[config.mk]
export PLATFORM = asap7
export DESIGN_NAME = pipeline_ctrl
export DESIGN_NICKNAME = d
export VERILOG_FILES = /design/src/rtl/pipeline_ctrl.sv
export SDC_FILE = /design/constraint.sdc
export NUM_CORES = 1
export LEC_CHECK = 0
export ABC_AREA = 1
export BUFFER_PORTS_ARGS = -buffer_cell BUFx3_ASAP7_75t_R
export CORE_MARGIN = 2
export CORE_UTILIZATION = 55
export CORNER = BC
export DETAILED_ROUTE_END_ITERATION = 8
export PLACE_DENSITY = 0.78
export SLEW_MARGIN = 20
export SYNTH_ARGS = -nofsm -noshare
export SYNTH_HDL_FRONTEND = slang
export SYNTH_SLANG_ARGS = --single-unit
[constraint.sdc]
# times in ps, capacitances in fF
create_clock -name clk -period 460 [get_ports clk]
set_clock_uncertainty 15 [all_clocks]
set_input_delay 115 -clock clk [delete_from_list [all_inputs] [get_ports clk]]
set_output_delay 115 -clock clk [all_outputs]
set_load 5 [all_outputs]
[src/rtl/pipeline_ctrl.sv]
// Pipeline sequencing for the five-stage core: stage enables/clears,
// debug execution-mode FSM and saturating performance counters.
module pipeline_ctrl #(
    parameter int CNT_W = 32
) (
    input  logic             clk,
    input  logic             reset,
    input  logic             stall_req,
    input  logic             branch_taken,
    input  logic             halt_instr_wb,
    input  logic             run_cmd,
    input  logic             step_cmd,
    input  logic             halt_cmd,
    output logic             enF,
    output logic             enD,
    output logic             enE,
    output logic             enM,
    output logic             enWB,
    output logic             clrD,
    output logic             clrE,
    output logic             running,
    output logic             done,
    output logic [CNT_W-1:0] cycle_cnt,
    output logic [CNT_W-1:0] stall_cnt,
    output logic [CNT_W-1:0] flush_cnt
);

    typedef enum logic [1:0] {
        HALTED = 2'd0,
        RUN    = 2'd1,
        STEP   = 2'd2,
        DONE   = 2'd3
    } state_e;

    state_e           state_q, state_d;
    logic             rel_q;
    logic [CNT_W-1:0] cyc_q, cyc_d;
    logic [CNT_W-1:0] stl_q, stl_d;
    logic [CNT_W-1:0] fls_q, fls_d;
    logic             active, adv, hcyc;

    // rel_q masks commands during the first cycle after reset release
    always_ff @(posedge clk or posedge reset) begin
        if (reset) begin
            state_q <= HALTED;
            rel_q   <= 1'b1;
            cyc_q   <= '0;
            stl_q   <= '0;
            fls_q   <= '0;
        end else begin
            state_q <= state_d;
            rel_q   <= 1'b0;
            cyc_q   <= cyc_d;
            stl_q   <= stl_d;
            fls_q   <= fls_d;
        end
    end

    always_comb begin
        state_d = state_q;
        unique case (state_q)
            HALTED: begin
                if (!rel_q) begin
                    if (step_cmd)     state_d = STEP;
                    else if (run_cmd) state_d = RUN;
                end
            end
            RUN: begin
                if (halt_instr_wb) state_d = DONE;
                else if (halt_cmd) state_d = HALTED;
            end
            STEP: begin
                if (halt_instr_wb) state_d = DONE;
                else               state_d = HALTED;
            end
            DONE: state_d = DONE;
            default: state_d = HALTED;
        endcase
    end

    assign active = (state_q == RUN) || (state_q == STEP);
    assign adv    = active & ~halt_instr_wb;
    assign hcyc   = active & halt_instr_wb;

    always_comb begin
        enF  = 1'b0;
        enD  = 1'b0;
        enE  = 1'b0;
        enM  = 1'b0;
        enWB = 1'b0;
        clrD = 1'b0;
        clrE = 1'b0;
        if (adv) begin
            enWB = 1'b1;
            enM  = 1'b1;
            enE  = 1'b1;
            enF  = ~stall_req;
            enD  = ~stall_req;
            clrE = stall_req;
            clrD = branch_taken & ~stall_req;
        end else if (hcyc) begin
            enWB = 1'b1;
        end
    end

    always_comb begin
        cyc_d = cyc_q;
        stl_d = stl_q;
        fls_d = fls_q;
        if ((adv || hcyc) && (cyc_q != '1)) cyc_d = cyc_q + 1'b1;
        if (adv && stall_req && (stl_q != '1)) stl_d = stl_q + 1'b1;
        if (clrD && (fls_q != '1)) fls_d = fls_q + 1'b1;
    end

    assign running   = active;
    assign done      = (state_q == DONE);
    assign cycle_cnt = cyc_q;
    assign stall_cnt = stl_q;
    assign flush_cnt = fls_q;

endmodule

==> flow_metrics.tcl, run 1 <==
set metrics [dict create \
    status "finished clean" \
    worstMarginPinSlew_ps 166 \
    num-nets-final 1128 \
    htree_num_levels 3 \
    antenna_cells 0 \
    syn_inst 916 \
    finalPower_uw 903 \
    yosysSeqAreaShare_pct 33.3 \
    hold_class "reg2reg" \
    synth_compound_area_share_pct 14.2 \
    swShare_pct 46.4 \
    synth-xor-area-share_pct 8.53 \
    synth_top_cell_area_share_pct 33.3 \
    fin_cells 1229 \
    switching_power_uw 418 \
    place_congestion 0.566 \
    holdBufCountCts 0 \
    chipHeight_um 18.3 \
    wl_per_cell_um 1.82 \
    die_w_um 18.3 \
    hold_start "flush_cnt[31]$_DFFE_PP0P_" \
    wirelength_um 2240 \
    intPower_uw 484 \
    grt_pass1_vias 7072 \
    drive_gt1_share_pct 20.1 \
    first_iter_violations 44 \
    postPlaceCellArea_um2 128 \
    setup_tns_ps 0 \
    max_freq_mhz 2710 \
    fillCellCount 1150 \
    async_reset_ff_share_pct 100 \
    busiest_layer "M2" \
    r2r_start "stall_cnt[0]$_DFFE_PP0P_" \
    hold_viol 0 \
    start_util_pct 56.3 \
    layout.area.seq_um2 37.5 \
    syn_area_um2 113 \
    fp.dieArea_um2 336 \
    grt_use_total_pct 8.12 \
    ctsResizeCount 0 \
    ys_ff_latch 99 \
    synth.most_common_cell "NAND2x1" \
    rsz0062_at_grt "false" \
    grt_pass1_wl_um 3620 \
    worstPathArrival_ps 239 \
    slew_viol_final 0 \
    synth_area_leaders "DFFASRHQNx1, NAND2x1, NOR2x1" \
    path_max_fanout 8 \
    cts_tree "done" \
    clkTransAtPathRegs_ps 22 \
    yosysWarnings 1 \
    final_design_area_no_fill_um2 130 \
    place_inst 1213 \
    ir_drop_mv 2.98 \
    rows 52 \
    synth_common_cells "NAND2x1, NOR2x1, INVx1, OAI21x1, DFFASRHQNx1" \
    root_buffer "BUFx4" \
    use_m4_pct 2.36 \
    post-route-util_pct 65.1 \
    grt_max_degree 62 \
    synth_comb_area_leader "simple AND/OR/NAND/NOR gates" \
    p_clk_share_pct 22.4 \
    netlist-cell-type-count 24 \
    required_ps 330 \
    clockBufferDepth 2 \
    dp_hpwl_um 1820 \
    start_kind "flop" \
    p_comb_share_pct 46.7 \
    syn_area_per_cell_um2 0.123 \
    io_pins 113 \
    drc 0 \
    cp-end-kind "output pin" \
    drt-pass1-iter-count 4 \
    finalSetupViolCount 0 \
    ant_nets 0 \
    multi_input_area_um2 67.1 \
    ys_dominant_reg_cell "DFFASRHQNx1" \
    area_growth_pct 15.5 \
    power_density_nw_per_um2 6930 \
    cts_buffers 9 \
    post-cts-setup-buffers 0 \
    yosys.area.top_type "DFFASRHQNx1" \
    max_cap_viol_count 0 \
    clk_latency_ps 50 \
    min_period_over_period_pct 80.3 \
    synthAdderAreaFrac_pct 0 \
    seqPwrFrac_pct 30.9 \
    period_minus_slack_ps 369 \
    crit_path_start "state_q[1]$_DFFE_PP0P_" \
    core_um2 200 \
    grt_remaining_overflow 0 \
    portBuffers 112 \
    criticalPathCategory "reg2out" \
    gr-usage-m2_pct 18.4 \
    relSlewSlack_pct 48.2 \
    p_leak_uw 0.0686 \
    grt.m3_usage_pct 16.7 \
    cts_sinks 99 \
    via_per_inst 6.19 \
    num_vias 7607 \
    synth-simple-area-share_pct 36.8 \
]
## path summary, 6_finish.rpt
kind	slack, ps	cells after the start	to
max	91	4	clrD
min	27	1	flush_cnt[31]$_DFFE_PP0P_
min reg2reg	27	1	flush_cnt[31]$_DFFE_PP0P_
max in group asynchronous	271	3	cycle_cnt[15]$_DFFE_PP0P_
max reg2reg	134	7	stall_cnt[0]$_DFFE_PP0P_
min in group asynchronous	65	2	stall_cnt[4]$_DFFE_PP0P_
## power groups by stage
stage | Clock (uW) | Sequential, uW | Combinational (uW)
2_1_floorplan | 0 | 279 | 362
3_5_place_dp | 0 | 286 | 425
4_1_cts | 205 | 279 | 425
6_report | 202 | 279 | 422
5_1_grt | 215 | 282 | 439
3_3_place_gp | 0 | 286 | 423
## cell type report
class	instances	area share, %
multi-input combinational	658	51.5
sequential	99	28.8
timing repair buffer	119	8.04
inverter	133	4.53
tie	100	3.36
tap	104	2.33
clock buffer	13	1.25
clock inverter	3	0.168
## per-layer routing
layer,wire length [um],part of all wire [%]
M7,0,0
M6,0,0
M5,58,2.6
M4,186,8.3
M3,1120,50
M2,872,39
## cell families (layout without fill, tap and decap cells)
family                 Yosys count  count (layout)
AND/OR/NAND/NOR                460             460
AO/OA/AOI/OAI                  138             138
flip-flops                      99              99
other                            2             100
buffers and inverters          157             268
XOR/XNOR                        60              60
## state kept, by name, summed over array words and instances (netlist names)
signal and count:
flush_cnt 32, stall_cnt 32, cycle_cnt 32, rel_q 1, state_q 2
## stage by stage
stage / hold slack [ps] / setup WS, ps
after global routing: 28.8 / 79.3
final: 26.6 / 90.6
after floorplan: 23.7 / 71.2
after CTS: 27.1 / 88.1
after detailed placement: 26.7 / 120
after global placement: 26.1 / 120
## cell usage in the layout, fill, tap and decap left out, types with 3 or more instances in the layout
master,count
NOR2x2,4
OAI21x1,124
INVx3,3
OA21x2,3
AOI21x1,9
TIEHIx1,99
BUFx4,9
BUFx3,118
NAND2x1,242
NOR2x1,173
INVx1,131
DFFASRHQNx1,99
AND3x1,6
XOR2x2,58
OR2x2,4
AND2x2,16
NAND3x1,4
NOR3x1,8
## critical path, stage by stage (launching register included)
cell         delay [ps]
DFFASRHQNx1          56
XNOR2x2              46
NOR2x2               16
AND3x1               40
BUFx3                26
No activity file was read; power rests on OpenSTA's default activity.
==> run 2, diff against run 1 <==
--- a/config.mk
+++ b/config.mk
@@ -5,13 +5,13 @@
 export SDC_FILE = /design/constraint.sdc
 export NUM_CORES = 1
 export LEC_CHECK = 0
-export ABC_AREA = 1
+export ABC_AREA = 0
 export BUFFER_PORTS_ARGS = -buffer_cell BUFx3_ASAP7_75t_R
 export CORE_MARGIN = 2
 export CORE_UTILIZATION = 55
 export CORNER = BC
 export DETAILED_ROUTE_END_ITERATION = 8
-export PLACE_DENSITY = 0.78
+export PLACE_DENSITY = 0.8
 export SLEW_MARGIN = 20
 export SYNTH_ARGS = -nofsm -noshare
 export SYNTH_HDL_FRONTEND = slang
==> constraint.sdc (replaced) <==
# times in ps, capacitances in fF
create_clock -name clk -period 370 [get_ports clk]
set_clock_uncertainty 15 [all_clocks]
set_input_delay 92.5 -clock clk [delete_from_list [all_inputs] [get_ports clk]]
set_output_delay 92.5 -clock clk [all_outputs]
set_load 5 [all_outputs]
==> run 2 against run 1 <==
Compared with the run above:
- core utilization up 4.2 points
- synthesized cell count down 42%
- flip-flop and latch count unchanged
- setup slack worse by 56 ps
- worst hold slack worse by 2.1 ps
- via count down 27%
- register-to-register slack worse by 57 ps
- critical endpoint unchanged
- first-iteration DRC count rose to 3.7 times the previous value
- non-clock buffer count down 3
- count of clock-buffer cells in the layout down 1
==> flow_metrics.tcl, run 2 <==
set metrics [dict create \
    ant_nets 0 \
    start_kind "flop" \
    hold_viol 0 \
    drt-pass1-iter-count 4 \
    wl_per_cell_um 2.00 \
    power_density_nw_per_um2 8340 \
    place_congestion 0.561 \
    fin_hold_ws_ps 24.5 \
    synth_top_cell_area_share_pct 47.4 \
    root_buffer "BUFx4" \
    rsz0062_at_grt "false" \
    relSlewSlack_pct 48.8 \
    htree_num_levels 3 \
    yosys.area.top_type "DFFASRHQNx1" \
    dp_hpwl_um 1300 \
    io_pins 113 \
    worstMarginPinSlew_ps 164 \
    hold_class "reg2reg" \
    fin_ws_ps 35.1 \
    cts_sinks 99 \
    critPathSlowestCell "DFFASRHQNx1" \
    ys_dominant_reg_cell "DFFASRHQNx1" \
    syn_inst 533 \
    path_cells "XNOR2x1 > OR4x1 > INVx1 > BUFx3" \
    num_vias 5579 \
    first_iter_violations 162 \
    post-cts-setup-buffers 0 \
    multi_input_area_um2 35.2 \
    cts_tree "done" \
    synth_common_cells "INVx1, DFFASRHQNx1, XNOR2x2, OR4x1, OR3x1" \
    finalSetupViolCount 0 \
    setup_tns_ps 0 \
    grt_pass1_wl_um 2590 \
    syn_area_um2 79.2 \
    max_cap_viol_count 0 \
    async_reset_ff_share_pct 100 \
    ir_drop_mv 3.03 \
    via_per_inst 6.73 \
    fp.dieArea_um2 256 \
    required_ps 263 \
    clkTransAtPathRegs_ps 19 \
    slew_viol_final 0 \
    clockBufferDepth 2 \
    post-place-ws_ps 77.6 \
    cts_buffers 9 \
    netlist-cell-type-count 27 \
    grt_use_total_pct 7.64 \
    max_freq_mhz 2990 \
    syn_area_per_cell_um2 0.149 \
    ctsResizeCount 0 \
    path_max_fanout 10 \
    worstPathArrival_ps 227 \
    status "finished clean" \
    period_minus_slack_ps 335 \
    criticalPathCategory "reg2out" \
    yosysSeqAreaShare_pct 47.4 \
    holdBufCountCts 0 \
    antenna_cells 0 \
    ys_ff_latch 99 \
    core_um2 139 \
    cp_slowest_stage_delay_ps 62 \
    p_leak_uw 0.0503 \
    num-nets-final 748 \
    grt_remaining_overflow 0 \
    grt_pass1_vias 5052 \
    most-common-layout-cells "BUFx3, INVx1, DFFASRHQNx1, TIEHIx1, XNOR2x2" \
    drc 0 \
    start_util_pct 57.1 \
    chipHeight_um 16.0 \
    rows 43 \
    cp-end-kind "output pin" \
    yosysWarnings 1 \
    area_growth_pct 21.3 \
    layout.area.seq_um2 37.5 \
    synth.most_common_cell "INVx1" \
    portBuffers 112 \
    wirelength_um 1650 \
    grt_max_degree 49 \
    min_period_over_period_pct 90.5 \
    synth_area_leaders "DFFASRHQNx1, XNOR2x2, OR4x1" \
    die_w_um 16.0 \
    drive_gt1_share_pct 32.7 \
    clk_latency_ps 49 \
    final_common_cell "BUFx3" \
    fillCellCount 723 \
]
[run 2: cell types whose count changed after synthesis, moves of 12 or more]
cell / before / now
OR4x1: 0 / 57
BUFx3: 17 / 5
OAI21x1: 124 / 4
NAND2x1: 242 / 3
INVx1: 132 / 111
XOR2x2: 58 / 0
OR5x1: 0 / 20
XNOR2x2: 2 / 79
OR3x1: 0 / 48
NOR2x1: 173 / 24
[run 2: layout make-up]
cell class | instances | share of cell area [%]
Tie cell | 100 | 4.55
Clock inverter | 2 | 0.167
Clock buffer | 12 | 1.29
Multi-Input combinational cell | 303 | 36.6
Timing Repair Buffer | 116 | 10.6
Tap cell | 86 | 2.61
Sequential cell | 99 | 39.1
Inverter | 111 | 5.07
[run 2: worst paths after layout]
kind | start | to | slack, ps | depth (start not counted)
worst max register to register | stall_cnt[16]$_DFFE_PP0P_ | stall_cnt[15]$_DFFE_PP0P_ | 77 | 5
min in group asynchronous | reset | state_q[0]$_DFFE_PP0P_ | 60 | 2
max in group asynchronous | reset | cycle_cnt[25]$_DFFE_PP0P_ | 194 | 3
worst min-delay path | flush_cnt[31]$_DFFE_PP0P_ | flush_cnt[31]$_DFFE_PP0P_ | 24 | 1
worst min register to register | flush_cnt[31]$_DFFE_PP0P_ | flush_cnt[31]$_DFFE_PP0P_ | 24 | 1
worst max-delay path | state_q[0]$_DFFE_PP0P_ | clrD | 35 | 4
[run 2: where the power goes]
group | internal [uW] | switching (uW)
Clock | 80.5 | 126
Combinational | 100 | 131
Sequential | 323 | 39.5
[run 2: logic make-up after synthesis]
logic type | Yosys count | share of synthesized area, %
buffers and inverters | 129 | 8.08
and+or+nand+nor | 197 | 24.2
xor gates and xnor gates | 82 | 16.7
AOI/OAI and AO/OA | 24 | 3.52
DFF | 99 | 47.4
other | 2 | 0.110
[run 2: critical path, delay by kind of cell (launching register included)]
family	cells	cell delay, ps
flip-flops	1	62
XOR/XNOR	1	39
buffers and inverters	2	39
AND/OR/NAND/NOR	1	36
[run 2: layer usage]
| layer | routed length, um | GRT usage [%] | up-vias |
|---|---|---|---|
| M1 | - | - | 2064 |
| M2 | 577 | 16.5 | 3035 |
| M3 | 837 | 15.5 | 406 |
| M4 | 189 | 3.06 | 74 |
| M5 | 50 | 2.23 | 0 |
| M6 | 0 | 0 | 0 |
| M7 | 0 | 0 | - |
[run 2: stage by stage]
stage          std cells  instance area (um2)  utilization, %  power, uW
2_1_floorplan        631                 83.5               -        528
3_3_place_gp         815                 94.6            68.3        599
3_5_place_dp         815                 94.6            68.3        603
4_1_cts              829                 96.0            69.3        805
5_1_grt              829                 96.0            69.3        827
6_report             829                 96.0            69.3        801
==> run 3, diff against run 2 <==
--- a/config.mk
+++ b/config.mk
@@ -12,6 +12,7 @@
 export CORNER = BC
 export DETAILED_ROUTE_END_ITERATION = 8
 export PLACE_DENSITY = 0.8
+export RECOVER_POWER = 100
 export SLEW_MARGIN = 20
 export SYNTH_ARGS = -nofsm -noshare
 export SYNTH_HDL_FRONTEND = slang
==> run 3 against run 2 <==
Compared with the run above:
- the run now ends with capacitance limit unresolved
- via count rose by 0.13%
- global-route usage did not move
- worst hold slack barely moved
- total power fell by 1.9%
- core utilization fell by 1.2 points
==> flow_metrics.tcl, run 3 (synthesis results as in run 2) <==
set metrics [dict create \
    p_leak_uw 0.0468 \
    start_util_pct 57.1 \
    relSlewSlack_pct 6.05 \
    grt_use_total_pct 7.64 \
    max_freq_mhz 2970 \
    place_congestion 0.561 \
    dp_hpwl_um 1300 \
    ctsResizeCount 0 \
    final_design_area_no_fill_um2 94.4 \
    post-cts-setup-buffers 0 \
    postPlaceCellArea_um2 94.6 \
    rows 43 \
    portBuffers 112 \
    chipHeight_um 16.0 \
    grt_pass1_vias 5052 \
    hold_class "reg2reg" \
    ir_drop_mv 2.98 \
    min_period_over_period_pct 90.9 \
    clockBufferDepth 2 \
    cp-end-kind "output pin" \
    fp.dieArea_um2 256 \
    drc 0 \
    num_vias 5586 \
    htree_num_levels 3 \
    wirelength_um 1660 \
    grt_max_degree 49 \
    grt_remaining_overflow 0 \
    start_kind "flop" \
    area_growth_pct 19.2 \
    die_w_um 16.0 \
    wl_m2_um 570 \
    setup_tns_ps 0 \
    routed-wl-m3_um 844 \
    worstMarginPinSlew_ps 301 \
    wl_m4_um 195 \
    cts_sinks 99 \
    cts_tree "done" \
    core_um2 139 \
    slew_viol_final 0 \
    first_iter_violations 164 \
    fillCellCount 780 \
    max_cap_viol_count 1 \
    hold_viol 0 \
    violations "capacitance limit" \
    grt_pass1_wl_um 2590 \
    power_density_nw_per_um2 8320 \
    ant_nets 0 \
    finalSetupViolCount 0 \
    rsz0062_at_grt "false" \
    root_buffer "BUFx4" \
    period_minus_slack_ps 336 \
    status "finished with violations" \
    clkTransAtPathRegs_ps 19 \
    most-common-layout-cells "BUFx2, INVx1, DFFASRHQNx1, TIEHIx1, XNOR2x2" \
    via_per_inst 6.74 \
    io_pins 113 \
    required_ps 263 \
    worstPathArrival_ps 229 \
    cts_buffers 9 \
    drt-pass1-iter-count 5 \
    layout.area.seq_um2 37.5 \
    num-nets-final 748 \
    multi_input_area_um2 35.2 \
    holdBufCountCts 0 \
    final_common_cell "BUFx2" \
    drive_gt1_share_pct 32.6 \
    path_max_fanout 10 \
    clk_latency_ps 49 \
    antenna_cells 0 \
    criticalPathCategory "reg2out" \
    wl_per_cell_um 2.00 \
]
[run 3: changes by cell type in the layout (fill, tap and decap cells not counted)]
cell,delta
BUFx2,+110
BUFx3,-109
BUFx6f,-1
INVx1,+1
INVx2,-1
[run 3: routing by layer]
layer	up-vias	global-route usage, %	share of wire (%)
M7	-	0	0
M6	0	0	0
M5	0	2.23	3.0
M4	75	3.06	12
M3	397	15.5	51
M2	3050	16.5	34
M1	2064	-	-
[run 3: where the power goes]
part	switching (uW)	internal, uW
clock network	126	80.5
registers	39.4	323
logic	130	86.5
total	295	490
[run 3: layout make-up]
type	count	share of cell area, %
Clock buffer	12	1.31
Clock inverter	2	0.170
Inverter	111	5.15
Multi-Input combinational cell	303	37.3
Sequential cell	99	39.8
Tap cell	86	2.66
Tie cell	100	4.64
Timing Repair Buffer	116	9.05
[run 3: worst paths after layout]
| check | depth (start not counted) | slack, ps | start | to |
|---|---|---|---|---|
| setup / recovery | 4 | 34 | state_q[0]$_DFFE_PP0P_ | clrD |
| hold / removal | 1 | 24 | flush_cnt[31]$_DFFE_PP0P_ | flush_cnt[31]$_DFFE_PP0P_ |
| setup reg to reg | 6 | 69 | state_q[0]$_DFFE_PP0P_ | flush_cnt[27]$_DFFE_PP0P_ |
| hold reg to reg | 1 | 24 | flush_cnt[31]$_DFFE_PP0P_ | flush_cnt[31]$_DFFE_PP0P_ |
| max in group asynchronous | 3 | 98 | reset | cycle_cnt[25]$_DFFE_PP0P_ |
| min in group asynchronous | 2 | 103 | reset | state_q[0]$_DFFE_PP0P_ |
[run 3: stage by stage]
stage	hold slack (ps)	util [%]	std cells	setup WS, ps	total power [uW]
after floorplan	22.7	-	631	3.66	528
after global placement	24.4	68.3	815	80.3	599
after detailed placement	24.9	68.3	815	77.6	603
after CTS	25.0	69.3	829	34.2	805
after global routing	25.7	68.1	829	24.7	812
final	24.5	68.1	829	33.9	785
[run 3: critical path, cell delays in order, from the launching register on]
cell and delay, ps:
DFFASRHQNx1 62, XNOR2x1 39, OR4x1 36, INVx1 17, BUFx2 23
